===== config.mk =====
export PLATFORM = ihp-sg13g2
export DESIGN_NAME = obuf_arb
export DESIGN_NICKNAME = d
export VERILOG_FILES = /design/src/rtl/obuf_arb.sv
export SDC_FILE = /design/constraint.sdc
export NUM_CORES = 1
export LEC_CHECK = 0
export ABC_AREA = 1
export BUFFER_PORTS_ARGS = -buffer_cell sg13g2_buf_2
export CAP_MARGIN = 20
export CORE_ASPECT_RATIO = 2
export CORE_MARGIN = 20
export CORE_UTILIZATION = 40
export DETAILED_ROUTE_END_ITERATION = 8
export GPL_TIMING_DRIVEN = 0
export PLACE_DENSITY = 0.68
export SLEW_MARGIN = 20
export SYNTH_ARGS = -nofsm -noshare
export SYNTH_HDL_FRONTEND = slang
export SYNTH_SLANG_ARGS = --single-unit

===== constraint.sdc =====
create_clock -name clk -period 4.07 [get_ports clk]
set_input_delay 0.6105 -clock clk [delete_from_list [all_inputs] [get_ports clk]]
set_output_delay 0.6105 -clock clk [all_outputs]
set_load 0.01 [all_outputs]

===== src/rtl/obuf_arb.sv =====
// Output-port arbiter + FIFO: round-robin grant over IBUF requests, pushes the winner into a small output queue.
// Define OBUF_FIXED_PRIO_EN for fixed lowest-index-first priority (no rotating pointer).
`ifndef PKT_W
`define PKT_W 8
`endif

module obuf_arb #(
    parameter int PYLD_W = `PKT_W,
    parameter int N_IN   = 7,
    parameter int DEPTH  = 2
) (
    input  logic                   clk,
    input  logic                   rst,
    input  logic [N_IN-1:0]        arb_req,
    input  logic [N_IN*PYLD_W-1:0] payload_i,
    output logic [N_IN-1:0]        arb_gnt,
    output logic                   obuf_rdy,
    output logic                   out_vld,
    input  logic                   out_rdy,
    output logic [PYLD_W-1:0]      payload_o
);

    localparam int CNT_W = $clog2(DEPTH + 1);
    localparam int AW    = (DEPTH > 1) ? $clog2(DEPTH) : 1;
    localparam int PW    = (N_IN > 1) ? $clog2(N_IN) : 1;

    logic [PYLD_W-1:0] r_mem [DEPTH];
    logic [CNT_W-1:0]  r_count;
    logic [AW-1:0]     r_wr_ptr;
    logic [AW-1:0]     r_rd_ptr;
`ifndef OBUF_FIXED_PRIO_EN
    logic [PW-1:0]     r_ptr;
`endif

    logic              w_found;
    logic [PW-1:0]     w_gnt_idx;
    logic [N_IN-1:0]   w_gnt;
    logic              w_push;
    logic              w_pop;
    logic [AW-1:0]     w_wr_nxt;
    logic [AW-1:0]     w_rd_nxt;
    logic [PYLD_W-1:0] w_din;
    int unsigned       w_base;
    int unsigned       w_idx;

    // Search starts at w_base and wraps; first requester found wins.
    always_comb begin
        w_found   = 1'b0;
        w_gnt_idx = '0;
        w_gnt     = '0;
        w_idx     = 0;
`ifdef OBUF_FIXED_PRIO_EN
        w_base    = 0;
`else
        w_base    = 32'(r_ptr);
`endif
        for (int unsigned k = 0; k < N_IN; k++) begin
            w_idx = w_base + k;
            if (w_idx >= N_IN)
                w_idx = w_idx - N_IN;
            if (!w_found && arb_req[w_idx]) begin
                w_found   = 1'b1;
                w_gnt_idx = PW'(w_idx);
            end
        end
        if (w_found)
            w_gnt[w_gnt_idx] = 1'b1;
    end

    assign arb_gnt   = w_gnt;
    assign obuf_rdy  = (r_count != CNT_W'(DEPTH));
    assign out_vld   = (r_count != '0);
    assign payload_o = r_mem[r_rd_ptr];

    assign w_push   = w_found && obuf_rdy;
    assign w_pop    = out_vld && out_rdy;
    assign w_din    = payload_i[w_gnt_idx*PYLD_W +: PYLD_W];
    assign w_wr_nxt = (r_wr_ptr == AW'(DEPTH - 1)) ? '0 : r_wr_ptr + AW'(1);
    assign w_rd_nxt = (r_rd_ptr == AW'(DEPTH - 1)) ? '0 : r_rd_ptr + AW'(1);

    always_ff @(posedge clk or posedge rst) begin
        if (rst) begin
            r_count  <= '0;
            r_wr_ptr <= '0;
            r_rd_ptr <= '0;
            for (int unsigned i = 0; i < DEPTH; i++)
                r_mem[i] <= '0;
        end else begin
            if (w_push) begin
                r_mem[r_wr_ptr] <= w_din;
                r_wr_ptr        <= w_wr_nxt;
            end
            if (w_pop)
                r_rd_ptr <= w_rd_nxt;
            case ({w_push, w_pop})
                2'b10:   r_count <= r_count + CNT_W'(1);
                2'b01:   r_count <= r_count - CNT_W'(1);
                default: r_count <= r_count;
            endcase
        end
    end

`ifndef OBUF_FIXED_PRIO_EN
    always_ff @(posedge clk or posedge rst) begin
        if (rst)
            r_ptr <= '0;
        else if (w_push)
            r_ptr <= (w_gnt_idx == PW'(N_IN - 1)) ? '0 : w_gnt_idx + PW'(1);
    end
`endif

endmodule


# Word-level counts from Yosys, hierarchy flattened
# Cells that the tools add are included.
[classes]
eq_ne = 4
n_bitwise = 2
n_mux = 48
shifts = 1
n_addsub = 18
n_reduce_logical = 18
magnitude_cmp = 19
[ops]
columns = ["op", "n"]
rows = [
  ["$lt 32x4->1 const B", 7],
  ["$mux 32", 7],
  ["$shiftx 56x7->8", 1],
  ["$mux 8", 4],
  ["$sub 4x3->5 const B", 6],
  ["$ge 4x3->1 const B", 6],
  ["$mux 3", 8],
  ["$bmux 1 s3", 7],
  ["$mux 1", 17],
  ["$bwmux 16", 1],
  ["$add 3x3->4 const B", 3],
  ["$logic_and 1x1->1", 10],
  ["$add 3x2->4 const B", 2],
  ["$demux 8 s1", 1],
  ["$mux 7", 1],
  ["$logic_not 1->1", 6],
  ["$add 3x1->4 const B", 1],
  ["$ge 2x2->1 const B", 2],
  ["$lt 3x4->1 const B", 1],
  ["$not 1->2", 2],
  ["$pmux 2 s2", 1],
  ["$reduce_bool 2->1", 2],
  ["$sub 3x3->4 const B", 1],
  ["$add 3x1->3 const B", 1],
  ["11 further kinds", 12],
]
[totals]
in_bits = 66
elab_cells = 116
output_inout_bits = 17
reg_bits = 23

# Longest topological paths before layout
# Gate-level depths: netlist (run 1).
[logic_depth]
word_depth = 28
depth_mapped = 27
depth_no_buf = 26

# Worst setup path before layout (run 1)
# Ideal clock, no wire load.
[synth_path]
path_type = "input-to-output"
startpoint = "input port arb_req[2]"
endpoint = "output port arb_gnt[6]"
path_buffers = 1
path_slack_ns = 1.498
required_ns = 3.459
path_stages = 16
t_arrival_ns = 1.962
cell_sequence = "inv_1 -> nor2_1 -> nor2_1 -> a21oi_1 -> nand2_1 -> nand2_1 -> a21oi_2 -> nand4_1 -> nor2_2 -> nand2_2 -> nor2_2 -> nor2_1 -> nor2_2 -> buf_8 -> nand2_2 -> inv_1"
[synth_via]
elab_chain_len = 26
elab_cells_between_ends = 46
cone_classes = "order compare (2); mux (31); reduce/logical (13)"
[synth_lines]
columns = ["item", "line_no", "rtl"]
rows = [
  ["from (decl)", "14", "input logic [N_IN-1:0] arb_req,"],
  ["$bmux 1 s3", "61", "if (!w_found && arb_req[w_idx]) begin"],
  ["$mux 1 (not written as such)", "61", ""],
  ["$mux 1", "61", ""],
  ["$logic_not 1->1", "61", ""],
  ["$logic_and 1x1->1", "61", ""],
  ["$mux 1", "61", ""],
  ["$logic_not 1->1", "61", ""],
  ["$logic_and 1x1->1", "61", ""],
  ["[... 10 more ...]", "--", ""],
  ["$logic_not 1->1", "61", ""],
  ["$logic_and 1x1->1", "61", ""],
  ["$mux 3", "61", ""],
  ["$lt 3x4->1 (not written as such) / $ge 3x1->1 (equally long branches)", "67", "w_gnt[w_gnt_idx] = 1'b1;"],
  ["$logic_and 1x1->1 (not written as such)", "67", ""],
  ["$mux 1 (not written as such)", "67", ""],
  ["$demux 1 s3", "67", ""],
  ["$mux 7 *", "66", "if (w_found)"],
  ["to (decl)", "16", "output logic [N_IN-1:0] arb_gnt,"],
]
# Mark *: on every way between the ends. The rest lies on a longest branch, timed or not. The select of a mux whose other input is x is not followed.

# Worst setup path after layout (run 1)
# Same ends and word-level chain as after synthesis.

==> metrics.md, run 1 <==
| Metric | Value |
|---|---|
| Fin crit period | 3.489 ns |
| Detailed placement HPWL | 12.53 mm |
| Slowest cell on the critical path | nand4_1 |
| Final setup viols | 0 |
| Outcome | completed |
| Syn_area_per_cell | 10.76 sq um |
| Measured slew at the worst slew-check pin | 0.3231 ns |
| Synth warn | 1 |
| Max-slew headroom | 87.12% |
| H-tree levels | 2 |
| Critical R2R Launch | r_ptr[0] |
| Unrepaired setup endpoints after global routing | false |
| Area leader, netlist | dfrbpq_1 |
| Fin cells | 573 |
| Initial antenna violation count | 0 |
| Path type of the worst setup path | in2out |
| CTS clk-pin slew, worst paths | 0.03 ns |
| Total track usage | between 8 and 9% |
| Antenna Nets Post-Route | 0 |
| Routed wire length | 14.56 mm |
| Final Util | 49.14% |
| Post-synth net total | about 540 |
| # IOs | 83 |
| Total of cells resized after clock tree synthesis | 0 |
| Final instance area | 0.006031 sq mm |
| Fillers | slightly above 800 |
| Period utilization | 85.73% |
| TritonCTS clock tree | done |
| Netlist area before placement | around 0.0050 sq mm |
| Cells on worst reg2reg path | 25 |
| N_diodes | 0 |
| Max-fanout violation count | 0 |
| Via/cell ratio | 6.009 |
| DRT iter0 DRCs | 215 |
| Die width | 119.4 um |
| Synth top area share | 22.32% |
| Share of layout cells above drive strength 1 | 26.53% |
| Placer Congestion | about 0.56 |
| Critical path origin | arb_req[2] |
| Count of port buffers added during placement | 82 |
| Largest cells by area after synthesis | dfrbpq_1 (22%), nand2_1 (21%), nand3_1 (11%), nor2_1 (6.3%), inv_1 (4.4%) |
| Hold Path Class | reg2reg |
| Vias in the first global route | about 3200 |
| Dpl cells | 567 |
| CP max stage delay | 0.26 ns |
| CORE AREA | between 0.01 and 0.015 sq mm |
| Worst skew pair latency | 0.14 ns |
| First-pass DRT Iterations | 5 |
| Final hold viol count | 0 |
| Req. time, crit path | 3.46 ns |
| DIE HEIGHT | 198.9 um |
| Nets@finish | 640 |
| CP Launch Type | input pin |
| Via count | around 3400 |
| Max Clock Freq | between 200 and 300 MHz |
| Final slew viol count | 0 |
| CTS Hold Bufs | 0 |
| Sequential area share after synthesis | 22.32% |
| DRC violations left | 0 |
| CP Capture Point | arb_gnt[6] |
| N_taps | 0 |
| Crit path cell chain | buf_2 -> inv_1 -> nor2_1 -> nor2_1 -> a21oi_1 -> nand2_1 -> nand2_1 -> a21oi_2 -> buf_1 -> nand4_1 -> nor2_2 -> nand2_2 -> nor2_2 -> nor2_1 -> nor2_2 -> buf_8 -> buf_1 -> nand2_2 -> inv_1 -> buf_2 |
| Register Area | 0.001127 sq mm |
| Clock skew | 0.002406 ns |
| Worst reg-to-reg setup slack | roughly 1.1 ns |
| Setup Fix Bufs, Post-CTS | 0 |
| GR Overflow Total | 0 |
| Placed Area | 0.005908 sq mm |
| Largest net degree at the start of global routing | 9 |
| Root Driver | buf_8 |
| Worst Path Max Fanout | 8 |
| Setup crit end kind | primary output |
| CTS buffer count | 5 |
| Max-cap viol count | 0 |
| Sink Count | 23 |
| Multi-input logic area | 0.003358 sq mm |
| Cell count after synthesis | 469 |
| Wire per inst | between 20 and 30 um |
| Worst r2r dst | r_mem[2] |
| Distinct cell type count after synthesis | 30 |
| FP Rows | 41 |
| CTS Buffer Depth | 2 |
| Initial core utilization | roughly 41% |
| Die Footprint | 0.02375 sq mm |
| P&R area growth vs syn | 19.48% |
| First-pass GRT wire length | 21.88 mm |
| Crit path arrival time | 2.88 ns |
| Final setup TNS | 0 ns |
| FF+latch count, synth | 23 |
## state kept, by name (all words and copies together) (netlist names)
name      cells
r_mem        16
r_ptr         3
r_count       2
r_rd_ptr      1
r_wr_ptr      1
## metrics by stage
step / worst slack, ns / hold WS [ns]
after floorplan: 1.498 / 0.2711
after global placement: 0.9035 / 0.2819
after detailed placement: 0.6140 / 0.2849
after CTS: 0.6097 / 0.3004
after global routing: 0.3843 / 0.3054
final: 0.5809 / 0.2996
## cell usage after synthesis, drive strengths merged
master,number
nand4,4
and3,1
nand3b,1
nor3,9
nand3,60
a22oi,2
nor2,60
a21oi,29
nand2,163
dfrbpq,23
nor2b,15
xor2,1
buf,13
inv,51
nand2b,8
o21ai,17
mux2,9
xnor2,3
## routing by layer
layer | vias up | wire [um] | GRT usage (%)
Metal5 | - | 0 | 0
Metal4 | 0 | 1327 | 0.7434
Metal3 | 173 | 5012 | 9.776
Metal2 | 1542 | 8217 | 25.72
Metal1 | 1728 | - | -
## worst min path at each step
| stage | startpoint | endpoint | slack (ns) | depth (start not counted) |
|---|---|---|---|---|
| finish | r_mem[10] | r_mem[10] | 0.30 | 2 |
| global route | r_mem[15] | r_mem[15] | 0.31 | 2 |
| CTS | r_mem[15] | r_mem[15] | 0.30 | 2 |
| detailed placement | r_mem[8] | r_mem[8] | 0.28 | 2 |
| global placement | r_mem[7] | r_mem[7] | 0.28 | 2 |
| floorplan | r_mem[10] | r_mem[10] | 0.27 | 2 |
## cells in the final DEF, fill, tap and decap left out, types with 8 or more instances in the layout
cell type / instances
nand2_1: 145
nor2_1: 44
buf_8: 9
dfrbpq_1: 23
mux2_1: 9
o21ai_1: 17
inv_1: 42
nand3_1: 60
nor3_1: 8
buf_2: 84
nand2b_1: 8
nand2_2: 18
nor2_2: 16
buf_1: 18
nor2b_1: 13
a21oi_1: 22
## critical path: cells and delay by family
kind,cells,cell delay (ns)
AND/OR/NAND/NOR,11,1.27
buffers and inverters,7,0.81
AO/OA/AOI/OAI,2,0.18
## logic make-up after synthesis
group           after synthesis  share of synthesized area [%]
simple gates                321                          52.70
buf+inv                      64                          11.14
compound gates               48                          9.452
flops                        23                          22.32
mux                           9                          3.235
xor+xnor                      4                          1.150
## layout make-up
type                            count  share of cell area, %
Buffer                             13                  3.821
Clock buffer                        5                  1.955
Clock inverter                      1                0.09025
Inverter                           51                  5.505
Multi-Input combinational cell    382                  55.69
Sequential cell                    23                  18.68
Timing Repair Buffer               98                  14.26
Power of run 1 is left out: the tool's default activity adds up to more than one toggle a clock period on the data nets, which glitch-free logic cannot reach.
==> run 2: changes to the inputs <==
--- a/config.mk
+++ b/config.mk
@@ -9,7 +9,7 @@
 export BUFFER_PORTS_ARGS = -buffer_cell sg13g2_buf_2
 export CAP_MARGIN = 20
 export CORE_ASPECT_RATIO = 2
-export CORE_MARGIN = 20
+export CORE_MARGIN = 24
 export CORE_UTILIZATION = 40
 export DETAILED_ROUTE_END_ITERATION = 8
 export GPL_TIMING_DRIVEN = 0
==> run 2 against run 1 <==
Against the previous run: register-to-register slack worse by 0.03 ns; wire length is 1.9% higher; largest cell class unchanged; non-clock buffer count stayed put; critical path depth stayed put; sequential cell count stayed put; global-route usage is 0.66 points lower; die area is 11% higher; via count is 2.8% lower; clock-buffer cell count stayed put; sequential share of layout area stayed put; hold slack worse by 0.0056 ns.
==> metrics.md, run 2 (same netlist as run 1, synthesis figures left out) <==
| Metric | Value |
|---|---|
| Initial core utilization | between 40% and 50% |
| Max Clock Freq | 286.8 MHz |
| Max-slew headroom | 87.46% |
| Hold Path Class | reg2reg |
| DIE HEIGHT | 206.9 um |
| N_diodes | 0 |
| Share of layout cells above drive strength 1 | 26.53% |
| Largest net degree at the start of global routing | 9 |
| Period utilization | 85.66% |
| Detailed placement HPWL | between 10 and 15 mm |
| Largest Register | r_mem |
| Final instance area | 0.006031 sq mm |
| Multi-input logic area | 0.003358 sq mm |
| N_taps | 0 |
| WHS Path Cells | 2 |
| Measured slew at the worst slew-check pin | 0.3145 ns |
| Die Footprint | 0.02636 sq mm |
| Setup Fix Bufs, Post-CTS | 0 |
| Most frequent cells in the layout | nand2_1 (145), buf_2 (84), nand3_1 (60) |
| Regs by FF count | r_mem x16, r_ptr x3, r_count x2 |
| Most common cell after layout, fill and taps aside | nand2_1 |
| Final setup viols | 0 |
| Register Area | 0.001127 sq mm |
| Final setup TNS | 0 ns |
| CTS buffer count | 5 |
| CTS clk-pin slew, worst paths | 0.03 ns |
| GR Overflow Total | 0 |
| Wire per inst | 25.90 um |
| Path type of the worst setup path | in2out |
| First-pass GRT wire length | around 23 mm |
| Routed wire length | 14.84 mm |
| # IOs | 83 |
| Placed Area | 0.005908 sq mm |
| Via count | around 3300 |
| Req. time, crit path | around 3.5 ns |
| H-tree levels | 2 |
| Root Driver | buf_8 |
| DRC violations left | 0 |
| Cells on worst reg2reg path | 27 |
| Placer Congestion | between 0.5 and 0.6 |
| Worst Path Max Fanout | 8 |
| Clock skew | 0.002395 ns |
| Outcome | completed |
| Total of cells resized after clock tree synthesis | 0 |
| Via/cell ratio | 5.839 |
| Max-fanout violation count | 0 |
| Total track usage | around 8% |
| Setup crit end kind | primary output |
| Hold_sp | r_mem[13] |
| Worst reg-to-reg setup slack | 1.06 ns |
| Top routing layer used | Metal4 |
| CORE AREA | 0.01227 sq mm |
| TritonCTS clock tree | done |
| Unrepaired setup endpoints after global routing | false |
| Count of port buffers added during placement | approximately 80 |
| Final slew viol count | 0 |
| P&R area growth vs syn | 19.48% |
| Worst hold endpoint | r_mem[13] |
| Sink Count | 23 |
| Worst r2r dst | r_mem[2] |
| First-pass DRT Iterations | 5 |
| Nets@finish | 640 |
| Place WS | 0.6151 ns |
| Fin crit period | approximately 3.5 ns |
| Vias in the first global route | 3236 |
| Wl on Metal2 | 8.586 mm |
| Final WS setup | 0.5838 ns |
| Fillers | 845 |
| DRT iter0 DRCs | about 260 |
| Final hold viol count | 0 |
| CTS Hold Bufs | 0 |
| Metal3 WL | 5.232 mm |
| CTS Buffer Depth | 2 |
| Initial antenna violation count | 0 |
| Worst skew pair latency | 0.14 ns |
| Die width | 127.4 um |
| Crit path arrival time | 2.88 ns |
| CP Launch Type | input pin |
| Metal4 WL post-DR | 1.020 mm |
| Largest register FFs | 16 |
| Antenna Nets Post-Route | 0 |
| Hold Worst Slack | ~0.3 ns |
| FP Rows | 41 |
| Critical R2R Launch | r_ptr[0] |
| Max-cap viol count | 0 |
## run 2: cell counts in the layout (fill, tap and decap cells not counted)
Identical to the previous run, type by type.
## run 2: layout make-up
class	count	share of cell area, %
Inverter	51	5.505
Clock buffer	5	1.955
Multi-Input combinational cell	382	55.69
Timing Repair Buffer	98	14.26
Sequential cell	23	18.68
Clock inverter	1	0.09025
Buffer	13	3.821
## run 2: worst max-delay path, stage by stage
cell     delay (ns)
buf_2          0.06
inv_1          0.15
nor2_1         0.07
nor2_1         0.07
a21oi_1        0.07
nand2_1        0.05
nand2_1        0.13
a21oi_2        0.10
buf_1          0.18
nand4_1        0.26
nor2_2         0.16
nand2_2        0.09
nor2_2         0.06
nor2_1         0.08
nor2_2         0.09
buf_8          0.09
buf_1          0.18
nand2_2        0.21
inv_1          0.06
buf_2          0.09
## run 2: worst max path at each step
stage | start | end | cells past startpoint
5_1_grt | r_ptr[0] | arb_gnt[6] | 24
4_1_cts | arb_req[2] | arb_gnt[6] | 20
3_3_place_gp | arb_req[2] | arb_gnt[5] | 16
6_report | arb_req[2] | arb_gnt[6] | 20
3_5_place_dp | arb_req[2] | arb_gnt[6] | 20
2_1_floorplan | arb_req[2] | arb_gnt[6] | 16
## run 2: metrics by stage
step | instances | util [%]
CTS | 573 | 49.14
global route | 573 | 49.14
detailed placement | 567 | 48.13
global placement | 551 | 47.18
floorplan | 469 | -
finish | 573 | 49.14
## run 2: layer usage
metal	global-route usage [%]	up-vias
Metal5	0	-
Metal4	0.5496	0
Metal3	9.534	118
Metal2	22.94	1493
Metal1	-	1735
Power of run 2 is left out for the same reason.
==> run 3: changes to the inputs <==
--- a/config.mk
+++ b/config.mk
@@ -9,11 +9,11 @@
 export BUFFER_PORTS_ARGS = -buffer_cell sg13g2_buf_2
 export CAP_MARGIN = 20
 export CORE_ASPECT_RATIO = 2
-export CORE_MARGIN = 24
-export CORE_UTILIZATION = 40
+export CORE_MARGIN = 17
+export CORE_UTILIZATION = 56
 export DETAILED_ROUTE_END_ITERATION = 8
 export GPL_TIMING_DRIVEN = 0
-export PLACE_DENSITY = 0.68
+export PLACE_DENSITY = 0.89
 export SLEW_MARGIN = 20
 export SYNTH_ARGS = -nofsm -noshare
 export SYNTH_HDL_FRONTEND = slang
==> run 3 against run 2 <==
Against the previous run: design area is 0.75% lower; cell count stayed put; hold slack better by 0.0015 ns; sequential cell count unchanged; worst setup slack gained 0.025 ns; non-clock buffer count unchanged; clock-buffer cell count unchanged; via count grew 4.5%; critical path depth decreased by 1; global-route usage grew 3.0 points; wire length fell by 12%; die area fell by 35%; critical path type is now reg2out; highest routed layer unchanged.
==> metrics.md, run 3 (same netlist as run 1, synthesis figures left out) <==
| Metric | Value |
|---|---|
| Final slew viol count | 0 |
| Wl on Metal2 | 7.356 mm |
| Final hold viol count | 0 |
| Max-slew headroom | 87.97% |
| P&R area growth vs syn | 18.58% |
| FP Rows | 35 |
| Max-fanout violation count | 0 |
| Routed wire length | ~13 mm |
| Initial antenna violation count | 0 |
| Setup Fix Bufs, Post-CTS | 0 |
| N_taps | 0 |
| Most frequent cells in the layout | nand2_1 (145), buf_2 (84), nand3_1 (60) |
| Share of layout cells above drive strength 1 | 26.53% |
| Final WS setup | ~0.61 ns |
| Final setup TNS | 0 ns |
| Wire per inst | 22.90 um |
| Die width | roughly 100 um |
| Total of cells resized after clock tree synthesis | 0 |
| DIE HEIGHT | 168.3 um |
| Detailed placement HPWL | between 10 and 15 mm |
| Req. time, crit path | 3.46 ns |
| Period utilization | a little under nine tenths |
| Crit path cell chain | buf_8 -> buf_8 -> buf_1 -> nand3_1 -> buf_4 -> nand2_2 -> nand2_1 -> nand3_1 -> nand3_1 -> a21oi_2 -> buf_1 -> nand4_1 -> nor2_2 -> nand3_1 -> nand2_2 -> inv_8 -> buf_1 -> nor3_2 -> buf_2 |
| TritonCTS clock tree | done |
| CORE AREA | between 0.008 and 0.009 sq mm |
| Metal3 WL | 4.362 mm |
| Worst Path Max Fanout | 8 |
| N_diodes | 0 |
| Setup crit end kind | primary output |
| CTS buffer count | 5 |
| # IOs | 83 |
| Nets@finish | 640 |
| Total track usage | 10.85% |
| Path type of the worst setup path | reg2out |
| Slowest cell on the critical path | nand4_1 |
| CTS clk-pin slew, worst paths | about 0.04 ns |
| DRT iter0 DRCs | 330 |
| Count of port buffers added during placement | between 80 and 90 |
| GR Overflow Total | 0 |
| Register Area | 0.001127 sq mm |
| Regs by FF count | r_mem x16, r_ptr x3, r_count x2 |
| Most common cell on crit path | nand3_1 |
| Clock skew | about 0.0036 ns |
| CTS Hold Bufs | 0 |
| Max-cap viol count | 0 |
| Fin crit period | 3.461 ns |
| Vias in the first global route | 3174 |
| Unrepaired setup endpoints after global routing | false |
| Largest Register | r_mem |
| Antenna Nets Post-Route | 0 |
| DRC violations left | 0 |
| CP max stage delay | 0.27 ns |
| Multi-input logic area | around 0.0034 sq mm |
| Most common cell after layout, fill and taps aside | nand2_1 |
| Place WS | 0.7003 ns |
| Via/cell ratio | 6.105 |
| Crit path arrival time | around 2.9 ns |
| Outcome | completed |
| CP Launch Type | flop |
| Final setup viols | 0 |
| H-tree levels | 2 |
| Largest register FFs | 16 |
| Largest net degree at the start of global routing | 9 |
| Placer Congestion | between 0.5 and 0.6 |
| First-pass GRT wire length | approximately 20 mm |
| Max Clock Freq | 288.9 MHz |
| First-pass DRT Iterations | 5 |
| Worst skew pair latency | between 0.15 and 0.2 ns |
| Die Footprint | 0.01702 sq mm |
| Fillers | between 400 and 500 |
| Initial core utilization | 57.18% |
| Via count | 3498 |
| Metal4 WL post-DR | around 1.4 mm |
| Root Driver | buf_4 |
| Hold Path Class | reg2reg |
| Sink Count | 23 |
| CTS Buffer Depth | 2 |
| Measured slew at the worst slew-check pin | about 0.30 ns |
-- run 3: cell count changes in the layout (fill, tap and decap cells not counted) --
cell	previous run	this run
buf_4	4	9
buf_8	9	4
-- run 3: layer usage --
| layer | GRT usage [%] | up-vias | part of all wire, % |
|---|---|---|---|
| Metal1 | - | 1733 | - |
| Metal2 | 34.02 | 1549 | 56 |
| Metal3 | 11.84 | 216 | 33 |
| Metal4 | 1.102 | 0 | 11 |
| Metal5 | 0 | - | 0 |
-- run 3: final cells by class --
| class | instances | area share, % |
|---|---|---|
| Timing Repair Buffer | 98 | 14.37 |
| Buffer | 13 | 3.850 |
| Multi-Input combinational cell | 382 | 56.11 |
| Clock inverter | 1 | 0.09094 |
| Sequential cell | 23 | 18.82 |
| Clock buffer | 5 | 1.212 |
| Inverter | 51 | 5.547 |
-- run 3: path summary, 6_finish.rpt --
kind	to	start	depth (start not counted)	slack, ns
max	arb_gnt[5]	r_ptr[0]	19	0.61
min in group asynchronous	r_mem[8]	rst	3	0.79
max reg2reg	r_mem[8]	r_ptr[0]	25	1.09
min reg2reg	r_mem[2]	r_mem[2]	2	0.30
min	r_mem[2]	r_mem[2]	2	0.30
max in group asynchronous	r_ptr[1]	rst	4	2.98
-- run 3: metrics by stage --
step	cells	hold slack, ns	utilization (%)	cell area, sq um
finish	573	0.2954	67.81	5986
detailed placement	567	0.2851	66.93	5908
global placement	551	0.2822	65.61	5792
global route	573	0.3139	67.81	5986
CTS	573	0.2969	67.81	5986
floorplan	469	0.2711	-	5048
-- run 3: worst max-delay path: cells and delay by family (launching register included) --
family          cells  cell delay [ns]
simple gates       10             1.40
buf+inv             8             0.98
flops               1             0.19
compound gates      1             0.10
Power of run 3 is left out for the same reason.
